## src/rtl/key_event_decoder.sv

```systemverilog
`default_nettype none
// ============================================================================
// Module   : key_event_decoder
// Brief    : Turns a debounced key into short/long/repeat/double-click pulses.
// Revision : 1.0 - initial release
// ============================================================================
module key_event_decoder #(
  parameter int CNT_W        = 16,
  parameter int LONG_TICKS   = 500,
  parameter int REPEAT_TICKS = 100,
  parameter int DCLICK_TICKS = 250
) (
  input  logic clk,
  input  logic rst,
  input  logic tick,
  input  logic key_level,
  input  logic key_press,
  output logic short_press,
  output logic long_press,
  output logic repeat_evt,
  output logic double_click,
  output logic busy
);

  typedef enum logic [2:0] {
    S_IDLE           = 3'd0,
    S_PRESSED        = 3'd1,
    S_LONG_HELD      = 3'd2,
    S_WAIT_SECOND    = 3'd3,
    S_SECOND_PRESSED = 3'd4
  } state_t;

  localparam logic [CNT_W-1:0] c_long_last   = CNT_W'(LONG_TICKS - 1);
  localparam logic [CNT_W-1:0] c_repeat_last = CNT_W'(REPEAT_TICKS - 1);
  localparam logic [CNT_W-1:0] c_dclick_last = CNT_W'(DCLICK_TICKS - 1);
  localparam logic [CNT_W-1:0] c_cnt_max     = {CNT_W{1'b1}};

  state_t           r_state;
  state_t           w_next_state;
  logic [CNT_W-1:0] r_cnt;
  logic [CNT_W-1:0] w_next_cnt;
  logic [CNT_W-1:0] w_cnt_inc;
  logic             w_reach_long;
  logic             w_reach_repeat;
  logic             w_reach_dclick;
  logic             w_short;
  logic             w_long;
  logic             w_repeat;
  logic             w_dclick;

  // Saturating increment: SECOND_PRESSED has no timeout, so the count must not wrap.
  always_comb begin
    w_cnt_inc = r_cnt;
    if (tick && (r_cnt != c_cnt_max)) begin
      w_cnt_inc = r_cnt + CNT_W'(1);
    end
  end

  assign w_reach_long   = tick && (r_cnt == c_long_last);
  assign w_reach_repeat = tick && (r_cnt == c_repeat_last);
  assign w_reach_dclick = tick && (r_cnt == c_dclick_last);

  always_comb begin
    w_next_state = r_state;
    w_next_cnt   = w_cnt_inc;
    w_short      = 1'b0;
    w_long       = 1'b0;
    w_repeat     = 1'b0;
    w_dclick     = 1'b0;
    case (r_state)
      S_IDLE: begin
        w_next_cnt = '0;
        if (key_press) begin
          w_next_state = S_PRESSED;
        end
      end
      S_PRESSED: begin
        if (!key_level) begin
          w_next_state = S_WAIT_SECOND;
          w_next_cnt   = '0;
        end else if (w_reach_long) begin
          w_long       = 1'b1;
          w_next_state = S_LONG_HELD;
          w_next_cnt   = '0;
        end
      end
      S_LONG_HELD: begin
        if (!key_level) begin
          w_next_state = S_IDLE;
          w_next_cnt   = '0;
        end else if (w_reach_repeat) begin
          w_repeat   = 1'b1;
          w_next_cnt = '0;
        end
      end
      S_WAIT_SECOND: begin
        if (key_press) begin
          w_next_state = S_SECOND_PRESSED;
          w_next_cnt   = '0;
        end else if (w_reach_dclick) begin
          w_short      = 1'b1;
          w_next_state = S_IDLE;
          w_next_cnt   = '0;
        end
      end
      S_SECOND_PRESSED: begin
        if (!key_level) begin
          w_dclick     = 1'b1;
          w_next_state = S_IDLE;
          w_next_cnt   = '0;
        end
      end
      default: begin
        w_next_state = S_IDLE;
        w_next_cnt   = '0;
      end
    endcase
  end

  always_ff @(posedge clk) begin
    if (rst) begin
      r_state      <= S_IDLE;
      r_cnt        <= '0;
      short_press  <= 1'b0;
      long_press   <= 1'b0;
      repeat_evt   <= 1'b0;
      double_click <= 1'b0;
      busy         <= 1'b0;
    end else begin
      r_state      <= w_next_state;
      r_cnt        <= w_next_cnt;
      short_press  <= w_short;
      long_press   <= w_long;
      repeat_evt   <= w_repeat;
      double_click <= w_dclick;
      busy         <= (w_next_state != S_IDLE);
    end
  end

endmodule
`default_nettype wire

```

## config.mk

```make
export PLATFORM = ihp-sg13g2
export DESIGN_NAME = key_event_decoder
export DESIGN_NICKNAME = d
export VERILOG_FILES = /design/src/rtl/key_event_decoder.sv
export SDC_FILE = /design/constraint.sdc
export NUM_CORES = 1
export LEC_CHECK = 0
export BUFFER_PORTS_ARGS = -buffer_cell sg13g2_buf_4
export CORE_MARGIN = 20
export CORE_UTILIZATION = 64
export DETAILED_ROUTE_END_ITERATION = 6
export PLACE_DENSITY = 0.86
export RECOVER_POWER = 50
export SYNTH_ARGS = -nofsm -noshare
export SYNTH_HDL_FRONTEND = slang
export SYNTH_SLANG_ARGS = --single-unit
```

## constraint.sdc

```tcl
create_clock -name clk -period 2.5 [get_ports clk]
set_clock_uncertainty 0.1 [all_clocks]
set_input_delay 0.25 -clock clk [delete_from_list [all_inputs] [get_ports clk]]
set_output_delay 0.25 -clock clk [all_outputs]
set_load 0.1 [all_outputs]
```

## Word level (Yosys, flattened, before mapping)

Cells that the tools add are included.
Widths: inputs -> output; s select.

- Bits in registers: 24
- Output and inout port bits: 5

- $add $sub $neg: 1
- Eq/ne operators: 8
- Multiplexer cells: 20
- Bitwise operators: 5
- Reduce and logical (&&, ||, !) cells: 11

Operator list:

| kind | number |
|---|---|
| $mux 16 | 8 |
| $pmux 16 s4 | 1 |
| $mux 3 | 6 |
| $add 16x1->16 const B | 1 |
| $eq 16x7->1 const B | 1 |
| $eq 16x8->1 const B | 1 |
| $eq 16x9->1 const B | 1 |
| $ne 16x16->1 const B | 1 |
| $pmux 3 s4 | 1 |
| $reduce_or 3->1 | 3 |
| $eq 3x2->1 const B | 2 |
| $not 1->1 | 5 |
| $logic_and 1x1->1 | 4 |
| $mux 1 | 4 |
| $reduce_or 2->1 | 2 |
| $eq 3x1->1 const B | 1 |
| $eq 3x3->1 const B | 1 |
| $logic_not 3->1 | 1 |
| $reduce_bool 3->1 | 1 |

## Logic depth before layout (Yosys ltp)

Gate-level depths: netlist (run 1).

- Word-level depth: 6
- Gate-level depth with buffers: 6
- Depth with buffers taken out: 5

## Least setup slack after synthesis (run 1)

Ideal clock, no wire load.

- Path kind: input-to-reg
- Start point: input tick
- End point: register r_cnt[11]
- Data arrival time: 0.985 ns
- Required time: 2.273 ns
- Setup slack: 1.288 ns
- Stages: 6
- Path buffers: 1
- Cell sequence: and4_1 > and2_1 > buf_2 > nand4_1 > mux2_1 > nor2b_1

- Word-level cells in the longest chain between the ends: 5
- Elaborated cells between the ends (all ways): 13
- Classes of those cells: mux (9); reduce/logical (4)

RTL lines:

| what | RTL line | RTL |
|---|---|---|
| start, declared | 15 | `input logic tick,` |
| $logic_and 1x1->1 | 54 | `if (tick && (r_cnt != c_cnt_max)) begin` |
| $mux 16 | 54 |  |
| $mux 16 (on tied branches) | 100, 81, 91 |  |
| $mux 16 (on tied branches) | 97, 78, 88 |  |
| $pmux 16 s4 * | 70 | `case (r_state)` |
| end signal, assigned | 131 | `r_cnt <= w_next_cnt;` |
| end, declared | 40 | `logic [CNT_W-1:0] r_cnt;` |

Every way passes the cells marked *; elsewhere a longest branch is shown, timed or not.
A chain may end at the register's enable or synchronous reset.

## Final worst setup path (run 1)

- Start point: register r_cnt[12]
- End point: register r_cnt[0]

- Word-level cells in the longest chain between the ends: 6
- Elaborated cells between the ends (all ways): 17
- Classes of those cells: eq/ne (4); mux (9); reduce/logical (4)

RTL lines:

| what | RTL line |
|---|---|
| $ne 16x16->1 | 54 |
| $logic_and 1x1->1 | 54 |
| $mux 16 | 54 |
| $mux 16 (on tied branches) | 100, 81, 91 |
| $mux 16 (on tied branches) | 97, 78, 88 |
| $pmux 16 s4 * | 70 |

Marks and branches as above.

==> impl_metrics.env, run 1 <==
export IMPL_outcome="finished, final reports clean"
export IMPL_vias=1230
export IMPL_area_growth_pct=11.0
export IMPL_start_kind="flop"
export IMPL_hpwlAfterDp_um=3220
export IMPL_p_seq_frac=0.755
export IMPL_p_per_area_mw_per_mm2=244
export IMPL_crit_path_max_incr_delay_ns=0.33
export IMPL_use_metal3=0.0903
export IMPL_synth_top_area_cell="dfrbpq_1"
export IMPL_worst_path_most_repeated_cell="nand4_1"
export IMPL_wl_um=4080
export IMPL_io_buffers=9
export IMPL_postRouteAntennaNets=0
export IMPL_drtIter0Drc=60
export IMPL_die_h_um=103
export IMPL_cts_resized=0
export IMPL_end_kind="flop"
export IMPL_drive_above_1_share=0.0609
export IMPL_ys_ff_latch=24
export IMPL_final_max_slew_viol_count=0
export IMPL_path_cells="nand4_1 -> nor3_2 -> nand4_1 -> a21oi_1 -> nor2b_1"
export IMPL_tritoncts="done"
export IMPL_dr_pass1_iters=4
export IMPL_critPathMaxFanout=6
export IMPL_io_pins=10
export IMPL_maxCapViolations=0
export IMPL_grtUsagemetal4=0
export IMPL_synthCells=162
export IMPL_insertion_delay_ns=0.21
export IMPL_grt_antenna_before_repair=0
export IMPL_critPathBufInv=0
export IMPL_final_cell_mix="24 x dfrbpq_1, 24 x tiehi, 20 x nor2_1, 12 x a21oi_1, 10 x nand2_1"
export IMPL_worst_slew_pin_slew_ns=0.426
export IMPL_placed_area_mm2=0.00284
export IMPL_detail_route_drc_violations=0
export IMPL_fillCellCount=166
export IMPL_routedWlPerCell_um=20.7
export IMPL_fin_area_mm2=0.00285
export IMPL_grt_pass1_vias=1205
export IMPL_cpMaxStageDelayCell="nand4_1"
export IMPL_p_total_mw=0.696
export IMPL_drv_fanout=0
export IMPL_cts_setup_buffers=0
export IMPL_period_needed_ns=1.46
export IMPL_yosysWarningCount=1
export IMPL_internal_power_mw=0.581
export IMPL_fin_nets=204
export IMPL_ir_drop_v=0.00343
export IMPL_postSynthAreaPerCell_um2=15.8
export IMPL_synthDistinctLibCells=30
export IMPL_h_tree_depth=2
export IMPL_die_x_um=103
export IMPL_netlist_area_leader_share=0.458
export IMPL_fmax_ghz=0.687
export IMPL_clk_pin_slew_ns=0.07
export IMPL_tns_ns=0
export IMPL_rsz0062_at_grt="no"
export IMPL_grt_util_metal2=0.152
export IMPL_busiest_layer="Metal2"
export IMPL_num_antenna_cells=0
export IMPL_core_mm2=0.00380
export IMPL_cts_buffers=5
export IMPL_grt_usage=0.0585
export IMPL_power_clock_fraction=0.166
export IMPL_taps=0
export IMPL_grt_start_max_net_pins=9
export IMPL_critPathKind="reg2reg"
export IMPL_syn_area_mm2=0.00257
export IMPL_p_sw_mw=0.115
export IMPL_gp_congestion=0.471
export IMPL_clock_root_buffer="buf_2"
export IMPL_hold_buffers=0
export IMPL_rows=16
export IMPL_ys_seq_area_frac=0.458
export IMPL_viasPerCell=6.24
export IMPL_grt_pass1_wl_um=6910
export IMPL_slew_headroom=0.830
export IMPL_cp_top_family="simple AND/OR/NAND/NOR gates"
export IMPL_hold_violations=0
export IMPL_cp_arrival_ns=1.44
export IMPL_grt_ovfl_total=0
export IMPL_leakagePower_nw=70.2
export IMPL_initial_core_util=0.675
export IMPL_synth_area_leaders="dfrbpq_1 46%, nor2_1 5.7%, a21oi_1 4.2%, xnor2_1 4.0%, nand4_1 3.8%"
export IMPL_finalSetupViolations=0
export IMPL_share_comb_of_total_power=0.079
export IMPL_worst_ep_required_time_ns=2.49
export IMPL_period_share=0.582
export IMPL_p_sw_frac=0.165
export IMPL_hold_path_class="in2reg"
export IMPL_cts_sinks=24
export IMPL_die_area_mm2=0.0107
export IMPL_clockBufferDepth=2
[power by group through the flow]
stage | Combinational, mW | Clock [mW] | Sequential [mW]
4_1_cts | 0.0550 | 0.117 | 0.526
3_5_place_dp | 0.0547 | 0 | 0.536
6_report | 0.0550 | 0.115 | 0.526
5_1_grt | 0.0607 | 0.130 | 0.525
2_1_floorplan | 0.0383 | 0 | 0.539
3_3_place_gp | 0.0536 | 0 | 0.535
[path summary, 6_finish.rpt]
path | cells after the start | slack (ns) | start | endpoint
worst max-delay path | 5 | 1.04 | r_cnt[12] | r_cnt[0]
worst min-delay path | 2 | 0.1 | rst | r_cnt[6]
worst max register to register | 5 | 1.04 | r_cnt[12] | r_cnt[0]
worst min register to register | 2 | 0.22 | r_cnt[15] | r_cnt[15]
[flip-flops by register name, indices dropped and copies added, names as in the netlist]
signal and cells:
r_cnt 16, r_state 3, busy 1, double_click 1
long_press 1, repeat_evt 1, short_press 1
[logic make-up after synthesis]
logic type,count (synthesis),synth area share
XOR/XNOR,12,0.0678
other,1,0.00283
flip-flops,24,0.458
AO/OA/AOI/OAI,23,0.0897
buffers and inverters,11,0.0311
AND/OR/NAND/NOR,89,0.336
multiplexers,2,0.0141
[Yosys cell counts, drive strengths merged]
| library cell | n |
|---|---|
| xor2 | 5 |
| and2 | 6 |
| or2 | 1 |
| dfrbpq | 24 |
| nor2 | 20 |
| nand2 | 10 |
| nand3 | 5 |
| or3 | 2 |
| o21ai | 4 |
| mux2 | 2 |
| buf | 5 |
| a22oi | 4 |
| inv | 6 |
| nand2b | 4 |
| nor2b | 4 |
| nand3b | 3 |
| nand4 | 9 |
| nor4 | 5 |
| a21o | 1 |
| a221oi | 2 |
| and3 | 5 |
| tiehi | 1 |
| nor3 | 9 |
| xnor2 | 7 |
| a21oi | 12 |
| and4 | 6 |
[layer usage]
layer | routed length, um | up-vias
Metal5 | 0 | -
Metal4 | 59 | 0
Metal2 | 2150 | 567
Metal3 | 1880 | 14
Metal1 | - | 649
[area by class of cell]
| type | count | area, um^2 | area share |
|---|---|---|---|
| inverters | 6 | 32.7 | 0.0115 |
| tie cells | 24 | 174 | 0.0611 |
| repair buffers | 12 | 116 | 0.0408 |
| flip-flops and latches | 24 | 1180 | 0.413 |
| multi-input cells | 126 | 1300 | 0.458 |
| clock buffers | 5 | 45.4 | 0.0159 |
[through the flow]
step,hold WS (ns),util,cells,worst slack [ns]
final,0.0984,0.749,197,1.04
after global routing,0.0776,0.749,197,0.912
after detailed placement,0.203,0.747,192,1.10
after floorplan,0.179,-,185,1.29
after CTS,0.0955,0.759,197,1.07
after global placement,0.193,0.747,192,1.17
No activity file was read; power rests on OpenSTA's default activity.
==> run 2, diff against run 1 <==
--- a/config.mk
+++ b/config.mk
@@ -7,9 +7,9 @@
 export LEC_CHECK = 0
 export BUFFER_PORTS_ARGS = -buffer_cell sg13g2_buf_4
 export CORE_MARGIN = 20
-export CORE_UTILIZATION = 64
+export CORE_UTILIZATION = 59
 export DETAILED_ROUTE_END_ITERATION = 6
-export PLACE_DENSITY = 0.86
+export PLACE_DENSITY = 0.8
 export RECOVER_POWER = 50
 export SYNTH_ARGS = -nofsm -noshare
 export SYNTH_HDL_FRONTEND = slang
==> constraint.sdc (replaced) <==
create_clock -name clk -period 1.4 [get_ports clk]
set_clock_uncertainty 0.1 [all_clocks]
set_input_delay 0.14 -clock clk [delete_from_list [all_inputs] [get_ports clk]]
set_output_delay 0.14 -clock clk [all_outputs]
set_load 0.1 [all_outputs]
==> impl_metrics.env, run 2 (same netlist as run 1, synthesis figures left out) <==
export IMPL_die_x_um=106
export IMPL_die_area_mm2=0.0112
export IMPL_postRouteAntennaNets=0
export IMPL_drtIter0Drc=89
export IMPL_worst_slew_pin_slew_ns=0.425
export IMPL_largest_register_ff_count=16
export IMPL_critPathKind="reg2reg"
export IMPL_rows=16
export IMPL_hold_path_class="in2reg"
export IMPL_register_area_mm2=0.00118
export IMPL_routedWlPerCell_um=21.0
export IMPL_fin_area_mm2=0.00294
export IMPL_area_growth_pct=14.6
export IMPL_detail_route_drc_violations=0
export IMPL_taps=0
export IMPL_initial_core_util=0.646
export IMPL_clock_root_buffer="buf_2"
export IMPL_fin_nets=212
export IMPL_clockBufferDepth=2
export IMPL_tns_ns=0
export IMPL_maxCapViolations=0
export IMPL_insertion_delay_ns=0.19
export IMPL_start_kind="flop"
export IMPL_drv_fanout=0
export IMPL_gp_congestion=0.453
export IMPL_h_tree_depth=2
export IMPL_whs_ns=0.0227
export IMPL_critPathBufInv=0
export IMPL_grt_usage=0.0576
export IMPL_multi_input_area_mm2=0.00133
export IMPL_period_share=0.943
export IMPL_viasPerCell=6.29
export IMPL_leakagePower_nw=74.3
export IMPL_final_max_slew_viol_count=0
export IMPL_rsz0062_at_grt="yes"
export IMPL_cts_buffers=5
export IMPL_final_cell_mix="24 x dfrbpq_1, 24 x tiehi, 20 x nor2_1, 14 x buf_1, 12 x a21oi_1"
export IMPL_outcome="finished, final reports clean"
export IMPL_r2r_slack_ns=0.08
export IMPL_r2r_start="r_cnt[9]"
export IMPL_cpMaxStageDelayCell="and4_2"
export IMPL_path_cells="nor4_2 -> and4_2 -> nand3_1 -> a221oi_1 -> nor4_1"
export IMPL_grt_start_max_net_pins=9
export IMPL_placed_area_mm2=0.00288
export IMPL_p_per_area_mw_per_mm2=420
export IMPL_slew_headroom=0.831
export IMPL_p_total_mw=1.24
export IMPL_hold_violations=0
export IMPL_cp_arrival_ns=1.30
export IMPL_reg2reg_to="r_cnt[5]"
export IMPL_finalSetupViolations=0
export IMPL_reg_top3="r_cnt: 16 flops, r_state: 3 flops"
export IMPL_grt_pass1_wl_um=7060
export IMPL_top_register="r_cnt"
export IMPL_ir_drop_v=0.00322
export IMPL_hp_start="key_level"
export IMPL_cp_top_family="simple AND/OR/NAND/NOR gates"
export IMPL_grt_pass1_vias=1246
export IMPL_drive_above_1_share=0.0829
export IMPL_highest_signal_layer="Metal4"
export IMPL_crit_path_max_incr_delay_ns=0.25
export IMPL_hpwlAfterDp_um=3400
export IMPL_grt_antenna_before_repair=0
export IMPL_wirelength_metal2_um=2180
export IMPL_end_kind="flop"
export IMPL_vias=1289
export IMPL_tritoncts="done"
export IMPL_dr_pass1_iters=4
export IMPL_io_buffers=9
export IMPL_cts_sinks=24
export IMPL_holdPathEnd="double_click"
export IMPL_hold_depth=2
export IMPL_grt_ovfl_total=0
export IMPL_period_needed_ns=1.32
export IMPL_critPathMaxFanout=6
export IMPL_fmax_ghz=0.757
export IMPL_num_antenna_cells=0
export IMPL_metal4_wirelength_um=196
export IMPL_worst_ep_required_time_ns=1.38
export IMPL_wl_um=4320
export IMPL_die_h_um=106
export IMPL_clk_pin_slew_ns=0.07
export IMPL_metal3_length_um=1940
export IMPL_fillCellCount=197
export IMPL_core_mm2=0.00398
export IMPL_reg2reg_depth=5
export IMPL_io_pins=10
[run 2: worst max-delay path by stage]
stage                    from  slack (ns)  endpoint  depth (start not counted)
floorplan           r_cnt[12]        0.21  r_cnt[5]                          5
global placement     r_cnt[9]        0.03  r_cnt[5]                          5
detailed placement   r_cnt[9]        0.02  r_cnt[5]                          5
CTS                 r_cnt[12]       0.008  r_cnt[5]                          5
global route        r_cnt[13]      -0.005  r_cnt[5]                          5
finish               r_cnt[9]        0.08  r_cnt[5]                          5
[run 2: layer usage]
metal | GRT usage | vias to the layer above
Metal1 | - | 660
Metal2 | 0.147 | 590
Metal3 | 0.0882 | 39
Metal4 | 0.00354 | 0
Metal5 | 0 | -
[run 2: layout make-up]
class                      instances  area share
inverter                           6      0.0111
multi-input combinational        126       0.452
sequential                        24       0.400
tie                               24      0.0592
timing repair buffer              20      0.0629
clock buffer                       5      0.0154
[run 2: worst register-to-register path, delay by kind of cell, from the launching register on]
kind	cells	stage delay, ns
DFF	1	0.24
and+or+nand+nor	4	0.65
AOI/OAI and AO/OA	1	0.21
[run 2: power by group]
part / internal, mW / total, mW / switching [mW]
sequential: 0.932 / 0.937 / 0.00462
combinational: 0.0376 / 0.104 / 0.0665
clock: 0.0713 / 0.196 / 0.125
total: 1.04 / 1.24 / 0.196
[run 2: per-stage QoR]
step	instances	utilization	setup slack, ns
after floorplan	185	-	0.214
after global placement	197	0.723	0.0324
after detailed placement	197	0.723	0.0220
after CTS	203	0.739	0.00842
after global routing	205	0.740	-0.00521
final	205	0.740	0.0794
[run 2: repair_timing]
action	CTS	global route
hold buffers	1	0
endpoints found under the setup margin	0	6
setup buffers	0	2
hold endpoints to repair	5	0
gates resized for setup	0	4
==> run 3, diff against run 2 <==
--- a/config.mk
+++ b/config.mk
@@ -7,10 +7,12 @@
 export LEC_CHECK = 0
 export BUFFER_PORTS_ARGS = -buffer_cell sg13g2_buf_4
 export CORE_MARGIN = 20
-export CORE_UTILIZATION = 59
+export CORE_UTILIZATION = 64
 export DETAILED_ROUTE_END_ITERATION = 6
-export PLACE_DENSITY = 0.8
+export GPL_ROUTABILITY_DRIVEN = 0
+export PLACE_DENSITY = 0.86
 export RECOVER_POWER = 50
+export REMOVE_ABC_BUFFERS = 1
 export SYNTH_ARGS = -nofsm -noshare
 export SYNTH_HDL_FRONTEND = slang
 export SYNTH_SLANG_ARGS = --single-unit
==> constraint.sdc (replaced) <==
create_clock -name clk -period 1.7 [get_ports clk]
set_clock_uncertainty 0.1 [all_clocks]
set_input_delay 0.17 -clock clk [delete_from_list [all_inputs] [get_ports clk]]
set_output_delay 0.17 -clock clk [all_outputs]
set_load 0.1 [all_outputs]
==> impl_metrics.env, run 3 (same netlist as run 1, synthesis figures left out) <==
export IMPL_io_buffers=9
export IMPL_num_antenna_cells=0
export IMPL_die_x_um=103
export IMPL_routedWlPerCell_um=22.5
export IMPL_area_growth_pct=11.6
export IMPL_cp_arrival_ns=1.38
export IMPL_clk_pin_slew_ns=0.07
export IMPL_worst_path_most_repeated_cell="nand4_1"
export IMPL_internal_power_mw=0.856
export IMPL_wl_um=4450
export IMPL_layout_cells_non_filler=198
export IMPL_p_per_area_mw_per_mm2=358
export IMPL_period_needed_ns=1.40
export IMPL_worst_ep_required_time_ns=1.68
export IMPL_grt_ovfl_total=0
export IMPL_rows=16
export IMPL_grt_pass1_vias=1286
export IMPL_power_clock_fraction=0.165
export IMPL_setup_ws_ns=0.297
export IMPL_finalSetupViolations=0
export IMPL_final_max_slew_viol_count=0
export IMPL_cts_sinks=24
export IMPL_p_sw_mw=0.170
export IMPL_cts_buffers=5
export IMPL_die_area_mm2=0.0107
export IMPL_largest_register_ff_count=16
export IMPL_tns_ns=0
export IMPL_critPathMaxFanout=6
export IMPL_fillCellCount=183
export IMPL_placed_area_mm2=0.00284
export IMPL_drv_fanout=0
export IMPL_fin_area_mm2=0.00286
export IMPL_insertion_delay_ns=0.20
export IMPL_maxCapViolations=0
export IMPL_viasPerCell=6.44
export IMPL_clockBufferDepth=2
export IMPL_vias=1275
export IMPL_placedCellCount=192
export IMPL_grt_pass1_wl_um=7680
export IMPL_worst_slew_pin_slew_ns=0.424
export IMPL_outcome="finished, final reports clean"
export IMPL_io_pins=10
export IMPL_start_kind="flop"
export IMPL_cpMaxStageDelayCell="nand4_1"
export IMPL_taps=0
export IMPL_grt_antenna_before_repair=0
export IMPL_slew_headroom=0.831
export IMPL_p_sw_frac=0.166
export IMPL_share_comb_of_total_power=0.081
export IMPL_drtIter0Drc=113
export IMPL_final_util=0.753
export IMPL_postRouteAntennaNets=0
export IMPL_h_tree_depth=2
export IMPL_cts_resized=0
export IMPL_reg_top3="r_cnt: 16 flops, r_state: 3 flops"
export IMPL_top_register="r_cnt"
export IMPL_final_cell_mix="24 x dfrbpq_1, 24 x tiehi, 20 x nor2_1, 12 x a21oi_1, 10 x nand2_1"
export IMPL_tritoncts="done"
export IMPL_grt_start_max_net_pins=9
export IMPL_leakagePower_nw=67.4
export IMPL_place_ws_ns=0.340
export IMPL_fin_nets=205
export IMPL_detail_route_drc_violations=0
export IMPL_core_mm2=0.00380
export IMPL_rsz0062_at_grt="no"
export IMPL_end_kind="flop"
export IMPL_critPathKind="reg2reg"
export IMPL_register_area_mm2=0.00118
export IMPL_p_seq_frac=0.754
export IMPL_hold_path_class="in2reg"
export IMPL_clock_root_buffer="buf_2"
export IMPL_hpwlAfterDp_um=3480
export IMPL_multi_input_area_mm2=0.00130
export IMPL_hold_violations=0
export IMPL_grt_usage=0.0641
export IMPL_path_cells="nand4_1 -> nor3_2 -> nand4_1 -> a21oi_1 -> nor2b_1"
export IMPL_ir_drop_v=0.00230
export IMPL_die_h_um=103
export IMPL_whs_ns=0.0271
export IMPL_period_share=0.825
export IMPL_p_total_mw=1.03
export IMPL_crit_path_max_incr_delay_ns=0.32
export IMPL_dr_pass1_iters=4
export IMPL_drive_above_1_share=0.0606
export IMPL_initial_core_util=0.675
export IMPL_fmax_ghz=0.713
run 3: repair_timing:
| item | 4_1_cts | 5_1_grt |
|---|---|---|
| hold buffers | 1 | 0 |
| setup buffers | 0 | 0 |
| endpoints found under the hold margin | 4 | 0 |
run 3: final timing paths:
check / from / endpoint / slack [ns] / depth (start not counted)
max: r_cnt[14] / r_cnt[1] / 0.30 / 5
min: key_level / double_click / 0.03 / 2
max reg2reg: r_cnt[14] / r_cnt[1] / 0.30 / 5
min reg2reg: r_cnt[15] / r_cnt[15] / 0.23 / 2
run 3: area by class of cell:
cell class,count,area share
clock buffer,5,0.0158
tie,24,0.0608
sequential,24,0.410
timing repair buffer,13,0.0462
multi-input combinational,126,0.455
inverter,6,0.0114
run 3: power by group through the flow:
stage / clock [mW] / combinational (mW) / sequential, mW
floorplan: 0 / 0.0462 / 0.798
global placement: 0 / 0.0778 / 0.788
detailed placement: 0 / 0.0810 / 0.788
CTS: 0.176 / 0.0825 / 0.773
global route: 0.193 / 0.0911 / 0.772
finish: 0.170 / 0.0827 / 0.774
run 3: worst max-delay path, delay by kind of cell (launching register included):
family / cells / cell delay [ns]
and+or+nand+nor: 4 / 0.83
AOI/OAI and AO/OA: 1 / 0.11
DFF: 1 / 0.25
run 3: routing by layer:
| layer | vias up | routed length [um] | GRT usage |
|---|---|---|---|
| Metal1 | 647 | - | - |
| Metal2 | 568 | 2300 | 0.176 |
| Metal3 | 58 | 1850 | 0.0899 |
| Metal4 | 2 | 298 | 0.00275 |
| Metal5 | - | 10 | 0 |
